--- config.mk ---
export PLATFORM = ihp-sg13g2
export DESIGN_NAME = pdm_frame_scheduler
export DESIGN_NICKNAME = d
export VERILOG_FILES = /design/src/rtl/pdm_frame_scheduler.sv
export SDC_FILE = /design/constraint.sdc
export NUM_CORES = 1
export LEC_CHECK = 0
export BUFFER_PORTS_ARGS = -buffer_cell sg13g2_buf_4
export CAP_MARGIN = 15
export CORE_ASPECT_RATIO = 0.7
export CORE_MARGIN = 24
export CORE_UTILIZATION = 55
export CTS_BUF_LIST = sg13g2_buf_4 sg13g2_buf_8
export DETAILED_ROUTE_END_ITERATION = 6
export PLACE_DENSITY = 0.82
export SLEW_MARGIN = 0
export SYNTH_ARGS = -nofsm -noshare
export SYNTH_HDL_FRONTEND = slang
export SYNTH_SLANG_ARGS = --single-unit
--- constraint.sdc ---
create_clock -name clk -period 7.3 [get_ports clk]
set_input_delay 0.73 -clock clk [delete_from_list [all_inputs] [get_ports clk]]
set_output_delay 0.73 -clock clk [all_outputs]
set_load 0.02 [all_outputs]
--- src/rtl/pdm_frame_scheduler.sv ---
// rtl/pdm_frame_scheduler.sv - PDM clock/strobe generator and per-frame CIC snapshot serialiser
module pdm_frame_scheduler #(
    parameter int NCH      = 8,
    parameter int PDM_HALF = 16,
    parameter int DEC      = 64,
    parameter int SETTLE   = 4
) (
    input  logic                     clk,
    input  logic                     rst,
    input  logic                     enable,
    output logic                     pdm_clk,
    output logic                     bit_stb,
    output logic                     dec_stb,
    input  logic [16*NCH-1:0]        cic_data,
    output logic                     out_valid,
    input  logic                     out_ready,
    output logic [15:0]              out_data,
    output logic [$clog2(NCH)-1:0]   out_chan,
    output logic                     out_first,
    output logic                     overrun,
    output logic [7:0]               overrun_cnt
);

    localparam int PW = $clog2(2*PDM_HALF);
    localparam int BW = $clog2(DEC);
    localparam int CW = $clog2(NCH);
    localparam int SW = 16;

    localparam logic [PW-1:0] PH_HALF = PW'(PDM_HALF);
    localparam logic [PW-1:0] PH_LAST = PW'(2*PDM_HALF-1);
    localparam logic [BW-1:0] B_LAST  = BW'(DEC-1);
    localparam logic [CW-1:0] C_LAST  = CW'(NCH-1);
    localparam logic [SW-1:0] S_LAST  = SW'(SETTLE-1);

    typedef enum logic [1:0] {
        S_IDLE,
        S_SETTLE,
        S_WAIT,
        S_SEND
    } state_t;

    state_t                 state;
    logic [PW-1:0]          ph;
    logic [PW-1:0]          ph_n;
    logic [BW-1:0]          bcnt;
    logic [SW-1:0]          scnt;
    logic                   snap;
    logic [CW-1:0]          chan_n;
    logic [NCH-1:0][15:0]   frame;

    always_comb begin
        ph_n   = (ph == PH_LAST) ? '0 : ph + 1'b1;
        chan_n = out_chan + 1'b1;
    end

    // pdm_clk/bit_stb are registered from the next phase so they line up with ph.
    always_ff @(posedge clk or posedge rst) begin
        if (rst) begin
            state       <= S_IDLE;
            ph          <= '0;
            bcnt        <= '0;
            scnt        <= '0;
            snap        <= 1'b0;
            frame       <= '0;
            pdm_clk     <= 1'b0;
            bit_stb     <= 1'b0;
            dec_stb     <= 1'b0;
            out_valid   <= 1'b0;
            out_data    <= '0;
            out_chan    <= '0;
            out_first   <= 1'b0;
            overrun     <= 1'b0;
            overrun_cnt <= '0;
        end else if (!enable) begin
            // Abort everything except the overrun record, which survives until re-enable.
            state     <= S_IDLE;
            ph        <= '0;
            bcnt      <= '0;
            scnt      <= '0;
            snap      <= 1'b0;
            pdm_clk   <= 1'b0;
            bit_stb   <= 1'b0;
            dec_stb   <= 1'b0;
            out_valid <= 1'b0;
            out_data  <= '0;
            out_chan  <= '0;
            out_first <= 1'b0;
        end else if (state == S_IDLE) begin
            state       <= (SETTLE == 0) ? S_WAIT : S_SETTLE;
            overrun     <= 1'b0;
            overrun_cnt <= '0;
        end else begin
            ph      <= ph_n;
            pdm_clk <= (ph_n >= PH_HALF);
            bit_stb <= (ph_n == PH_LAST);
            if (ph == PH_LAST) begin
                bcnt <= (bcnt == B_LAST) ? '0 : bcnt + 1'b1;
            end
            dec_stb <= (ph == PH_LAST) && (bcnt == B_LAST);
            snap    <= dec_stb;

            case (state)
                S_SETTLE: begin
                    // Warm-up frames are counted on the snapshot so the last discarded one is not sent.
                    if (snap) begin
                        if (scnt == S_LAST) begin
                            state <= S_WAIT;
                            scnt  <= '0;
                        end else begin
                            scnt <= scnt + 1'b1;
                        end
                    end
                end
                S_WAIT: begin
                    if (snap) begin
                        frame     <= cic_data;
                        out_valid <= 1'b1;
                        out_chan  <= '0;
                        out_data  <= cic_data[15:0];
                        out_first <= 1'b1;
                        state     <= S_SEND;
                    end
                end
                S_SEND: begin
                    if (snap) begin
                        overrun <= 1'b1;
                        if (overrun_cnt != 8'hFF) begin
                            overrun_cnt <= overrun_cnt + 8'd1;
                        end
                    end
                    if (out_valid && out_ready) begin
                        out_first <= 1'b0;
                        if (out_chan == C_LAST) begin
                            out_valid <= 1'b0;
                            state     <= S_WAIT;
                        end else begin
                            out_chan <= chan_n;
                            out_data <= frame[chan_n];
                        end
                    end
                end
                default: state <= S_IDLE;
            endcase
        end
    end

endmodule

* Word-level counts from Yosys, hierarchy flattened
Cells that the tools add are included.
Storage, ports and cells: bits in registers 191, output and inout bits 33, word-level logic and storage cells 126
Operators by class: add/subtract/negate cells 5, magnitude comparators 2, eq/ne operators 23, muxes and demuxes 58, bitwise logic cells 1, reduce and logical (&&, ||, !) cells 15
Operators by type and width (number):
- 16-bit two-way mux | 11
- 16-bit binary-select mux with 3-bit select | 1
- 8-bit two-way mux | 4
- 16-bit case mux with 2 select lines | 1
- 6-bit two-way mux | 4
- 4-bit != test, second input constant | 5
- 1-bit two-way mux | 18
- 16-bit by 1-bit adder with 16-bit output, second input constant | 1
- 16-bit by 2-bit equality test with 1-bit output, second input constant | 1
- 3-bit two-way mux | 5
- 5-bit two-way mux | 3
- 5-bit AND reduction | 3
- 2-bit two-way mux | 7
- 3-bit != test, second input constant | 4
- 4-bit AND reduction | 3
- 5-bit equality test, second input constant | 2
- 8-bit by 1-bit adder with 8-bit output, second input constant | 1
- 8-bit != test, second input constant | 1
- 6-bit by 1-bit adder with 6-bit output, second input constant | 1
- 6-bit equality test, second input constant | 1
- 2-bit by 1-bit != test with 1-bit output, second input constant | 3
- 2-bit case mux with 3 select lines | 1
- 3-bit case mux with 2 select lines | 1
- 3-bit AND reduction | 2
- 15 further kinds | 20

* Logic depth before layout (Yosys ltp)
Gate-level depths: netlist (run 1).
depth after elaboration 8, mapped depth 8

* Least setup slack after synthesis (run 1)
OpenSTA, ideal clock, no wires.
kind input to register, from input port enable, to register frame[77] (netlist bit), arrival 1458 ps, data required time 7178 ps, path slack 5720 ps, stages 7, buffers on the path 3, cell sequence inv_4 -> nor2_2 -> and3_1 -> buf_2 -> buf_4 -> buf_2 -> mux2_1
Between the ends: word-level cells in the longest chain between the ends 1
RTL lines:
- start, declared | line 10 | input logic enable,
- 4-bit AND reduction (no source line)
- end signal, assigned | line 116 | frame <= cic_data;
- end, declared | line 49 | logic [NCH-1:0][15:0] frame;
No other way between the ends. A chain may end at the register's enable or synchronous reset.

==> flow_summary.toml, run 1 <==
[critical_path]
crit_type = "input port to async pin"
critical-path-top-delay-family = "buffers and inverters"
crit_chain = "buf_4 > inv_1 > buf_1 > buf_1 > buf_1 > buf_1 > buf_1 > buf_1 > buf_1"
path_max_fanout = 8
crit_required_ps = 7430
critPathBufInv = 9
slowest_delay_ps = 260
cp.arrival_ps = 2600
crit_top_cell = "buf_1"
crit_start = "rst"
end_kind = "async pin"
cp_slowest_cell = "buf_1"
critPathLaunchType = "input port"
r2r_start = "out_chan[0]"

[drt]
first_pass_iters = 4
drt_iter0_drc = 333
ant_nets = 0
wl_per_cell_um = 35.2
drc = 0
wirelength_um = 33900
vias = 6375
avgViaCountPerCell = 6.61

[clocking]
cts_resized = 0
cts_tree = "built"
cts.path.max_buffers = 3
clkSinkCount = 188
cts_made_buffers = 49
cts_setup_buffers = 0
clock-root-buffer = "buf_8"
clkTransAtPathRegs_ps = 30
postCtsHoldBufs = 0
htreeDepth = 5
insertion_delay_ps = 300

[synthesis]
synthDistinctLibCells = 36
seq_area_frac_synth_pct = 56.5
syn_avg_cell_area_um2 = 22.8
syn_nets = 847
synth_warnings = 1
synth.area.top_cells = "dfrbpq_1 (56%), mux2_1 (16%), mux4_1 (5.8%)"
mappedNetlistArea_mm2 = 0.0163
synth_top_cell_by_area = "dfrbpq_1"
yosysTopAreaCellShare_pct = 56.5
synth_seq_cells = 188
synthesis.instances = 715

[grt]
grt.overflow.total = 0
grt.total_usage_pct = 9.23
antenna_found_initial = 0
grt_pass1_vias = 6953
grt_max_degree = 17
grt_pass1_wl_um = 51800

[timing]
min_period_ps = 2470
hold_viol = 0
fmax_mhz = 405
drv_fanout = 1
setup_violations = 0
tns_ps = 0
clock_skew_ps = 4.95
rsz0062_at_grt = "no"
max-slew-margin-rel_pct = 82.3
tightest_slew_ps = 444
fin_crit_sh_pct = 33.8
slew_violations = 0

[placed_design]
dpl.hpwl_um = 26900
portBuffers = 164
gp_congestion = 0.586
dpl.cell_count = 911

[final_layout]
n_antenna_cell = 0
fillers = 1202
multi_input_area_mm2 = 0.00640
seq_area_mm2 = 0.00921
finalNetCount = 1094
syn2layout_area_growth_pct = 21.9
drive_above_1_share_pct = 23.4
final_cells = 964

[die]
die_area_mm2 = 0.0487
start_util_pct = 56.8
die_h_um = 192
ios = 165
core_mm2 = 0.0287
row_count = 37
die_x_um = 254
taps = 0

[power]
vdd_drop_max_mv = 2.63
pwr_density_cell_mw_per_mm2 = 117
p_leak_nw = 711

[worst_hold_path]
min_path_type = "flip-flop to flip-flop"
worst_hold_startpoint = "frame[33]"

[run_status]
status = "finished, violations left"
violations = "max-fanout violations"

[job]
cap_viol_max_count = 0
## through the flow
stage / hold WS, ps / area, um2 / power [W] / setup WS (ps) / util [%]
final: 315 / 19900 / 0.00233 / 4830 / 69.2
after global routing: 323 / 19900 / 0.00239 / 4680 / 69.2
after CTS: 318 / 19900 / 0.00233 / 4840 / 69.2
after detailed placement: 311 / 18700 / 0.00156 / 4530 / 65.1
after global placement: 305 / 18700 / 0.00156 / 4670 / 65.1
after floorplan: 297 / 16300 / 0.00150 / 3170 / -
## sequential cells by signal (all words and copies together) (netlist names), 2 cells and up
signal / count
frame: 126
out_data: 16
scnt: 16
overrun_cnt: 8
bcnt: 6
ph: 5
out_chan: 3
state: 2
## path summary, 6_finish.rpt
| check | to | slack [ps] | cells after the start |
|---|---|---|---|
| worst max register to register | out_data[0] | 5230 | 7 |
| worst min register to register | frame[33] | 320 | 1 |
| max in group clk | frame[96] | 4980 | 10 |
| worst max-delay path | frame[106] | 4830 | 9 |
| worst min-delay path | frame[33] | 320 | 1 |
| min in group asynchronous | out_data[5] | 760 | 2 |
## worst register-to-register path, stage delays in order, from the launching register on
cell	delay [ps]
dfrbpq_1	250
buf_1	280
buf_1	300
buf_1	430
mux4_1	330
nand3_1	60
nand3_1	140
mux2_1	150
## cells in the mapped netlist
cell,number
dfrbpq_1,188
mux2_1,144
nand3_1,51
nor2_1,38
nand2_1,33
mux4_1,25
o21ai_1,24
buf_2,23
a21oi_1,17
buf_1,17
inv_1,14
nand4_1,14
xor2_1,14
nor3_1,12
xnor2_1,12
a22oi_1,11
and2_1,9
nand2b_1,9
buf_4,8
a21o_1,5
and3_1,5
nor2_2,5
nor2b_1,5
nor4_1,5
nand3b_1,4
a221oi_1,3
and4_1,3
buf_8,3
or2_2,3
a21oi_2,2
buf_16,2
nor3_2,2
or3_1,2
inv_4,1
or2_1,1
or4_1,1
## where the power goes
part           switching (W)  internal (W)  total [W]
sequential         0.0000120       0.00143    0.00144
clock               0.000291      0.000493   0.000785
combinational      0.0000484     0.0000608   0.000109
## metal layers
metal | wire [um] | vias to the layer above | track usage, %
Metal2 | 17800 | 3019 | 22.5
Metal4 | 504 | 0 | 0
Metal5 | 0 | - | 0
Metal3 | 15600 | 118 | 15.2
Metal1 | - | 3238 | -
## final cells by class
type | instances | area share, %
flip-flops and latches | 188 | 46.3
multi-input cells | 459 | 32.2
repair buffers | 249 | 15.1
clock buffers | 49 | 5.82
inverters | 15 | 0.438
clock inverters | 4 | 0.110
## kinds of logic (layout without fill, tap and decap cells)
family | after synthesis | in the layout | synth area share, %
xor+xnor | 26 | 26 | 2.31
flops | 188 | 188 | 56.5
compound gates | 62 | 62 | 3.85
simple gates | 202 | 202 | 11.2
mux | 169 | 169 | 21.9
buf+inv | 68 | 317 | 4.27
## layout by cell type (no fill, tap or decap), types with 17 or more instances in the layout
cell type,n
buf_8,49
mux4_1,25
inv_1,18
o21ai_1,24
buf_1,85
nor2_1,38
buf_4,164
nand3_1,51
nand2_1,33
mux2_1,144
dfrbpq_1,188
a21oi_1,17
Note: power is estimated with default switching activity, not from simulation.
==> run 2: changes to the inputs <==
- CORE_UTILIZATION: 55 -> 52
- clock period: 7.3 -> 2.2 ns (I/O delays scaled with it)
==> run 2 against run 1 <==
Against the previous run: non-clock buffer count up 8; total power rose to 3.3 times the previous value; clock-buffer cell count unchanged; highest routed layer unchanged; sequential power rose to 3.3 times the previous value; largest power group unchanged; register-to-register slack worse by 4600 ps; the run still ends with max-fanout violations unresolved; final cell count up 0.83%; clock skew up 8.5 ps; combinational power rose to 3.3 times the previous value.
==> flow_summary.toml, run 2 (synthesis gave the netlist of run 1 again) <==
[run_status]
status = "finished, violations left"
violations = "max-fanout violations"

[die]
ios = 165
die_area_mm2 = 0.0509
row_count = 38
start_util_pct = 53.8
die_h_um = 196
die_x_um = 260
taps = 0
core_mm2 = 0.0303

[critical_path]
crit_required_ps = 2390
path_max_fanout = 8
crit_type = "flip-flop to flip-flop"
end_kind = "flip-flop"
critPathLaunchType = "flip-flop"
cp.arrival_ps = 1790

[clocking]
cts.path.max_buffers = 3
clock-root-buffer = "buf_8"
clkTransAtPathRegs_ps = 30
cts_made_buffers = 49
clkSinkCount = 188
insertion_delay_ps = 310
postCtsHoldBufs = 0
cts_tree = "built"
cts_resized = 0
htreeDepth = 5
cts_setup_buffers = 0

[power]
pwr_density_cell_mw_per_mm2 = 388
p_leak_nw = 806
intPower_w = 0.00657
comb_power_share_pct = 4.6
vdd_drop_max_mv = 4.87
clkPwrFrac_pct = 33.6
p_sw_share_pct = 15.0
switchingPower_w = 0.00116
seqPwrFrac_pct = 61.8

[final_layout]
post-route-util_pct = 65.7
final_cell_mix = "dfrbpq_1 (188), buf_4 (165), mux2_1 (144), buf_1 (88), nand3_1 (51)"
syn2layout_area_growth_pct = 22.3
finalNetCount = 1102
final_common_cell = "dfrbpq_1"
reg_top3 = "frame: 126 flops, out_data: 16 flops, scnt: 16 flops"
drive_above_1_share_pct = 23.9
final_cells = 972
n_antenna_cell = 0
top_register = "frame"
largest_reg_flops = 126
fin_area_mm2 = 0.0199

[timing]
fin_hold_ws_ps = 105
max-slew-margin-rel_pct = 85.7
rsz0062_at_grt = "no"
min_period_ps = 1600
fin_crit_sh_pct = 72.7
tightest_slew_ps = 359
hold_viol = 0
tns_ps = 0
fmax_mhz = 625
slew_violations = 0
setup_violations = 0
drv_fanout = 1
clock_skew_ps = 13.5

[drt]
avgViaCountPerCell = 6.51
first_pass_iters = 4
vias = 6327
ant_nets = 0
drt_iter0_drc = 326
drc = 0
wirelength_um = 33000
wl_per_cell_um = 33.9

[grt]
antenna_found_initial = 0
grt.total_usage_pct = 8.54
grt_pass1_wl_um = 50600
grt.overflow.total = 0
grt_pass1_vias = 6982
grt_max_degree = 17

[placed_design]
gp_congestion = 0.567
dpl.hpwl_um = 26100
portBuffers = 164
dpl.cell_count = 919
placement.cell_area_mm2 = 0.0188

[job]
cap_viol_max_count = 0

[worst_hold_path]
min_path_type = "input port to flip-flop"
[run 2: final cells by class]
cell class,instances,area [um2]
multi-input cells,459,6400
repair buffers,257,3070
clock inverters,4,21.8
clock buffers,49,1160
inverters,15,88.9
flip-flops and latches,188,9210
fillers,1345,10400
[run 2: final timing paths]
check / start / end / slack [ps] / cells past startpoint
worst max-delay path: state[0] / frame[70] / 600 / 6
worst min register to register: out_data[10] / out_data[10] / 310 / 2
worst max register to register: state[0] / frame[70] / 600 / 6
worst min-delay path: cic_data[99] / frame[99] / 110 / 2
max in group asynchronous: rst / frame[98] / 1260 / 5
min in group asynchronous: rst / state[1] / 320 / 3
[run 2: layer usage]
layer,wire length [um],global-route usage (%),up-vias
Metal5,0,0,-
Metal4,771,0,0
Metal3,15700,14.6,116
Metal2,16500,20.1,2951
Metal1,-,-,3260
[run 2: power by group through the flow]
stage          combinational [W]  clock [W]  sequential (W)
3_5_place_dp            0.000360          0         0.00482
2_1_floorplan           0.000132          0         0.00483
3_3_place_gp            0.000356          0         0.00481
6_report                0.000359    0.00260         0.00478
5_1_grt                 0.000389    0.00276         0.00478
4_1_cts                 0.000363    0.00261         0.00478
[run 2: worst max-delay path, cell delays in order, from the launching register on]
cell and delay [ps]:
dfrbpq_1 240, nor2_2 200, and3_1 300, buf_1 150
buf_2 150, buf_1 230, mux2_1 210
[run 2: per-stage QoR]
stage          setup WS, ps  power, W
4_1_cts                 599   0.00775
3_5_place_dp            522   0.00517
3_3_place_gp            597   0.00517
2_1_floorplan           151   0.00496
5_1_grt                 499   0.00793
6_report                600   0.00773
==> run 3: changes to the inputs <==
- CORE_UTILIZATION: 52 -> 55
- clock period: 2.2 -> 1.5 ns (I/O delays scaled with it)
==> run 3 against run 2 <==
Against the previous run: largest power group unchanged; critical path depth is the same; global-route usage increased by 0.93 points; the run still ends with max-fanout violations unresolved; final cell count rose by 2.3%; critical path type unchanged; critical endpoint is now out_data[6]; highest routed layer unchanged; worst hold slack got worse by 71 ps; total power is 47% higher.
==> flow_summary.toml, run 3 (synthesis gave the netlist of run 1 again) <==
[final_layout]
final_common_cell = "dfrbpq_1"
final_cell_mix = "dfrbpq_1 (188), buf_4 (168), mux2_1 (144), buf_1 (89), buf_8 (54)"
fillers = 1147
syn2layout_area_growth_pct = 24.3
n_antenna_cell = 0
top_register = "frame"
largest_reg_flops = 126
finalNetCount = 1124
drive_above_1_share_pct = 25.1
post-route-util_pct = 70.5
reg_top3 = "frame: 126 flops, out_data: 16 flops, scnt: 16 flops"

[drt]
wirelength_um = 35000
vias = 6586
first_pass_iters = 5
wl_metal3_um = 15700
drt_iter0_drc = 437
avgViaCountPerCell = 6.63
wl_per_cell_um = 35.2
drc = 0
ant_nets = 0
wl_metal2_um = 18300
wl_metal4_um = 966

[die]
die_area_mm2 = 0.0487
die_h_um = 192
ios = 165
core_mm2 = 0.0287
start_util_pct = 56.8
die_x_um = 254
row_count = 37
taps = 0

[power]
vdd_drop_max_mv = 16.7
p_leak_nw = 705
pwr_density_cell_mw_per_mm2 = 561

[timing]
setup_violations = 0
tightest_slew_ps = 373
tns_ps = 0
drv_fanout = 1
rsz0062_at_grt = "no"
min_period_ps = 1410
fin_crit_sh_pct = 93.9
hold_viol = 0
max-slew-margin-rel_pct = 85.1
slew_violations = 0
clock_skew_ps = 6.38
fmax_mhz = 710

[critical_path]
crit_required_ps = 1690
crit_start = "out_chan[1]"
crit_type = "flip-flop to flip-flop"
r2r_setup_slack_ps = 90
crit_path_end = "out_data[6]"
critPathLaunchType = "flip-flop"
end_kind = "flip-flop"
r2r_start = "out_chan[1]"
cp.arrival_ps = 1600
r2r_cells = 6
path_max_fanout = 8
r2r_end = "out_data[6]"

[clocking]
cts_setup_buffers = 0
clkTransAtPathRegs_ps = 30
clock-root-buffer = "buf_8"
postCtsHoldBufs = 0
cts_made_buffers = 49
cts_tree = "built"
cts_resized = 0
clkSinkCount = 188
htreeDepth = 5
cts.path.max_buffers = 3
insertion_delay_ps = 310

[grt]
grt.overflow.total = 0
grt_max_degree = 17
grt_pass1_wl_um = 52900
antenna_found_initial = 0
grt_pass1_vias = 7079
grt.total_usage_pct = 9.46

[run_status]
violations = "max-fanout violations"
status = "finished, violations left"

[placed_design]
dpl.hpwl_um = 27300
gp_congestion = 0.585
portBuffers = 164

[job]
cap_viol_max_count = 0

[worst_hold_path]
min_path_type = "input port to flip-flop"
==> run 3: changes by cell type in the layout (fill, tap and decap cells not counted), sizes merged <==
cell	delta
buf	+18
dlygate4sd3	+4
==> run 3: metal layers <==
layer | vias up | share of wire, % | global-route usage (%)
Metal5 | - | 0 | 0
Metal4 | 0 | 2.8 | 0.235
Metal3 | 187 | 45 | 15.1
Metal2 | 3089 | 52 | 23.6
Metal1 | 3310 | - | -
==> run 3: cell type report <==
cell class | instances | area (um2) | share of cell area (%)
Multi-Input combinational cell | 459 | 6400 | 31.6
Inverter | 15 | 92.5 | 0.457
Clock buffer | 49 | 1160 | 5.70
Clock inverter | 4 | 21.8 | 0.107
Timing Repair Buffer | 279 | 3390 | 16.7
Sequential cell | 188 | 9210 | 45.4
==> run 3: worst min path at each step <==
stage	to	cells past startpoint	from
5_1_grt	frame[119]	2	cic_data[119]
3_3_place_gp	out_data[10]	2	out_data[10]
2_1_floorplan	state[0]	2	enable
4_1_cts	frame[119]	2	cic_data[119]
6_report	frame[119]	2	cic_data[119]
3_5_place_dp	out_data[10]	2	out_data[10]
==> run 3: worst max-delay path, cell delays in order, from the launching register on <==
cell and delay [ps]:
dfrbpq_1 250, buf_1 260, buf_1 290, mux4_1 200
nand3_1 50, nand3_1 100, mux2_1 130
==> run 3: power breakdown <==
part | internal (W) | switching [W] | total [W]
clock network | 0.00240 | 0.00140 | 0.00380
registers | 0.00694 | 0.0000644 | 0.00701
logic | 0.000311 | 0.000241 | 0.000552
total | 0.00965 | 0.00171 | 0.0114
==> run 3: per-stage QoR <==
stage	setup WS (ps)	power, W	area [um2]	std cells	hold slack, ps
finish	91.8	0.0114	20300	994	34.5
global route	8.38	0.0116	20300	994	2.72
CTS	104	0.0114	20200	990	10.9
detailed placement	142	0.00761	19000	937	291
global placement	196	0.00759	19000	937	292
floorplan	282	0.00726	16300	715	250
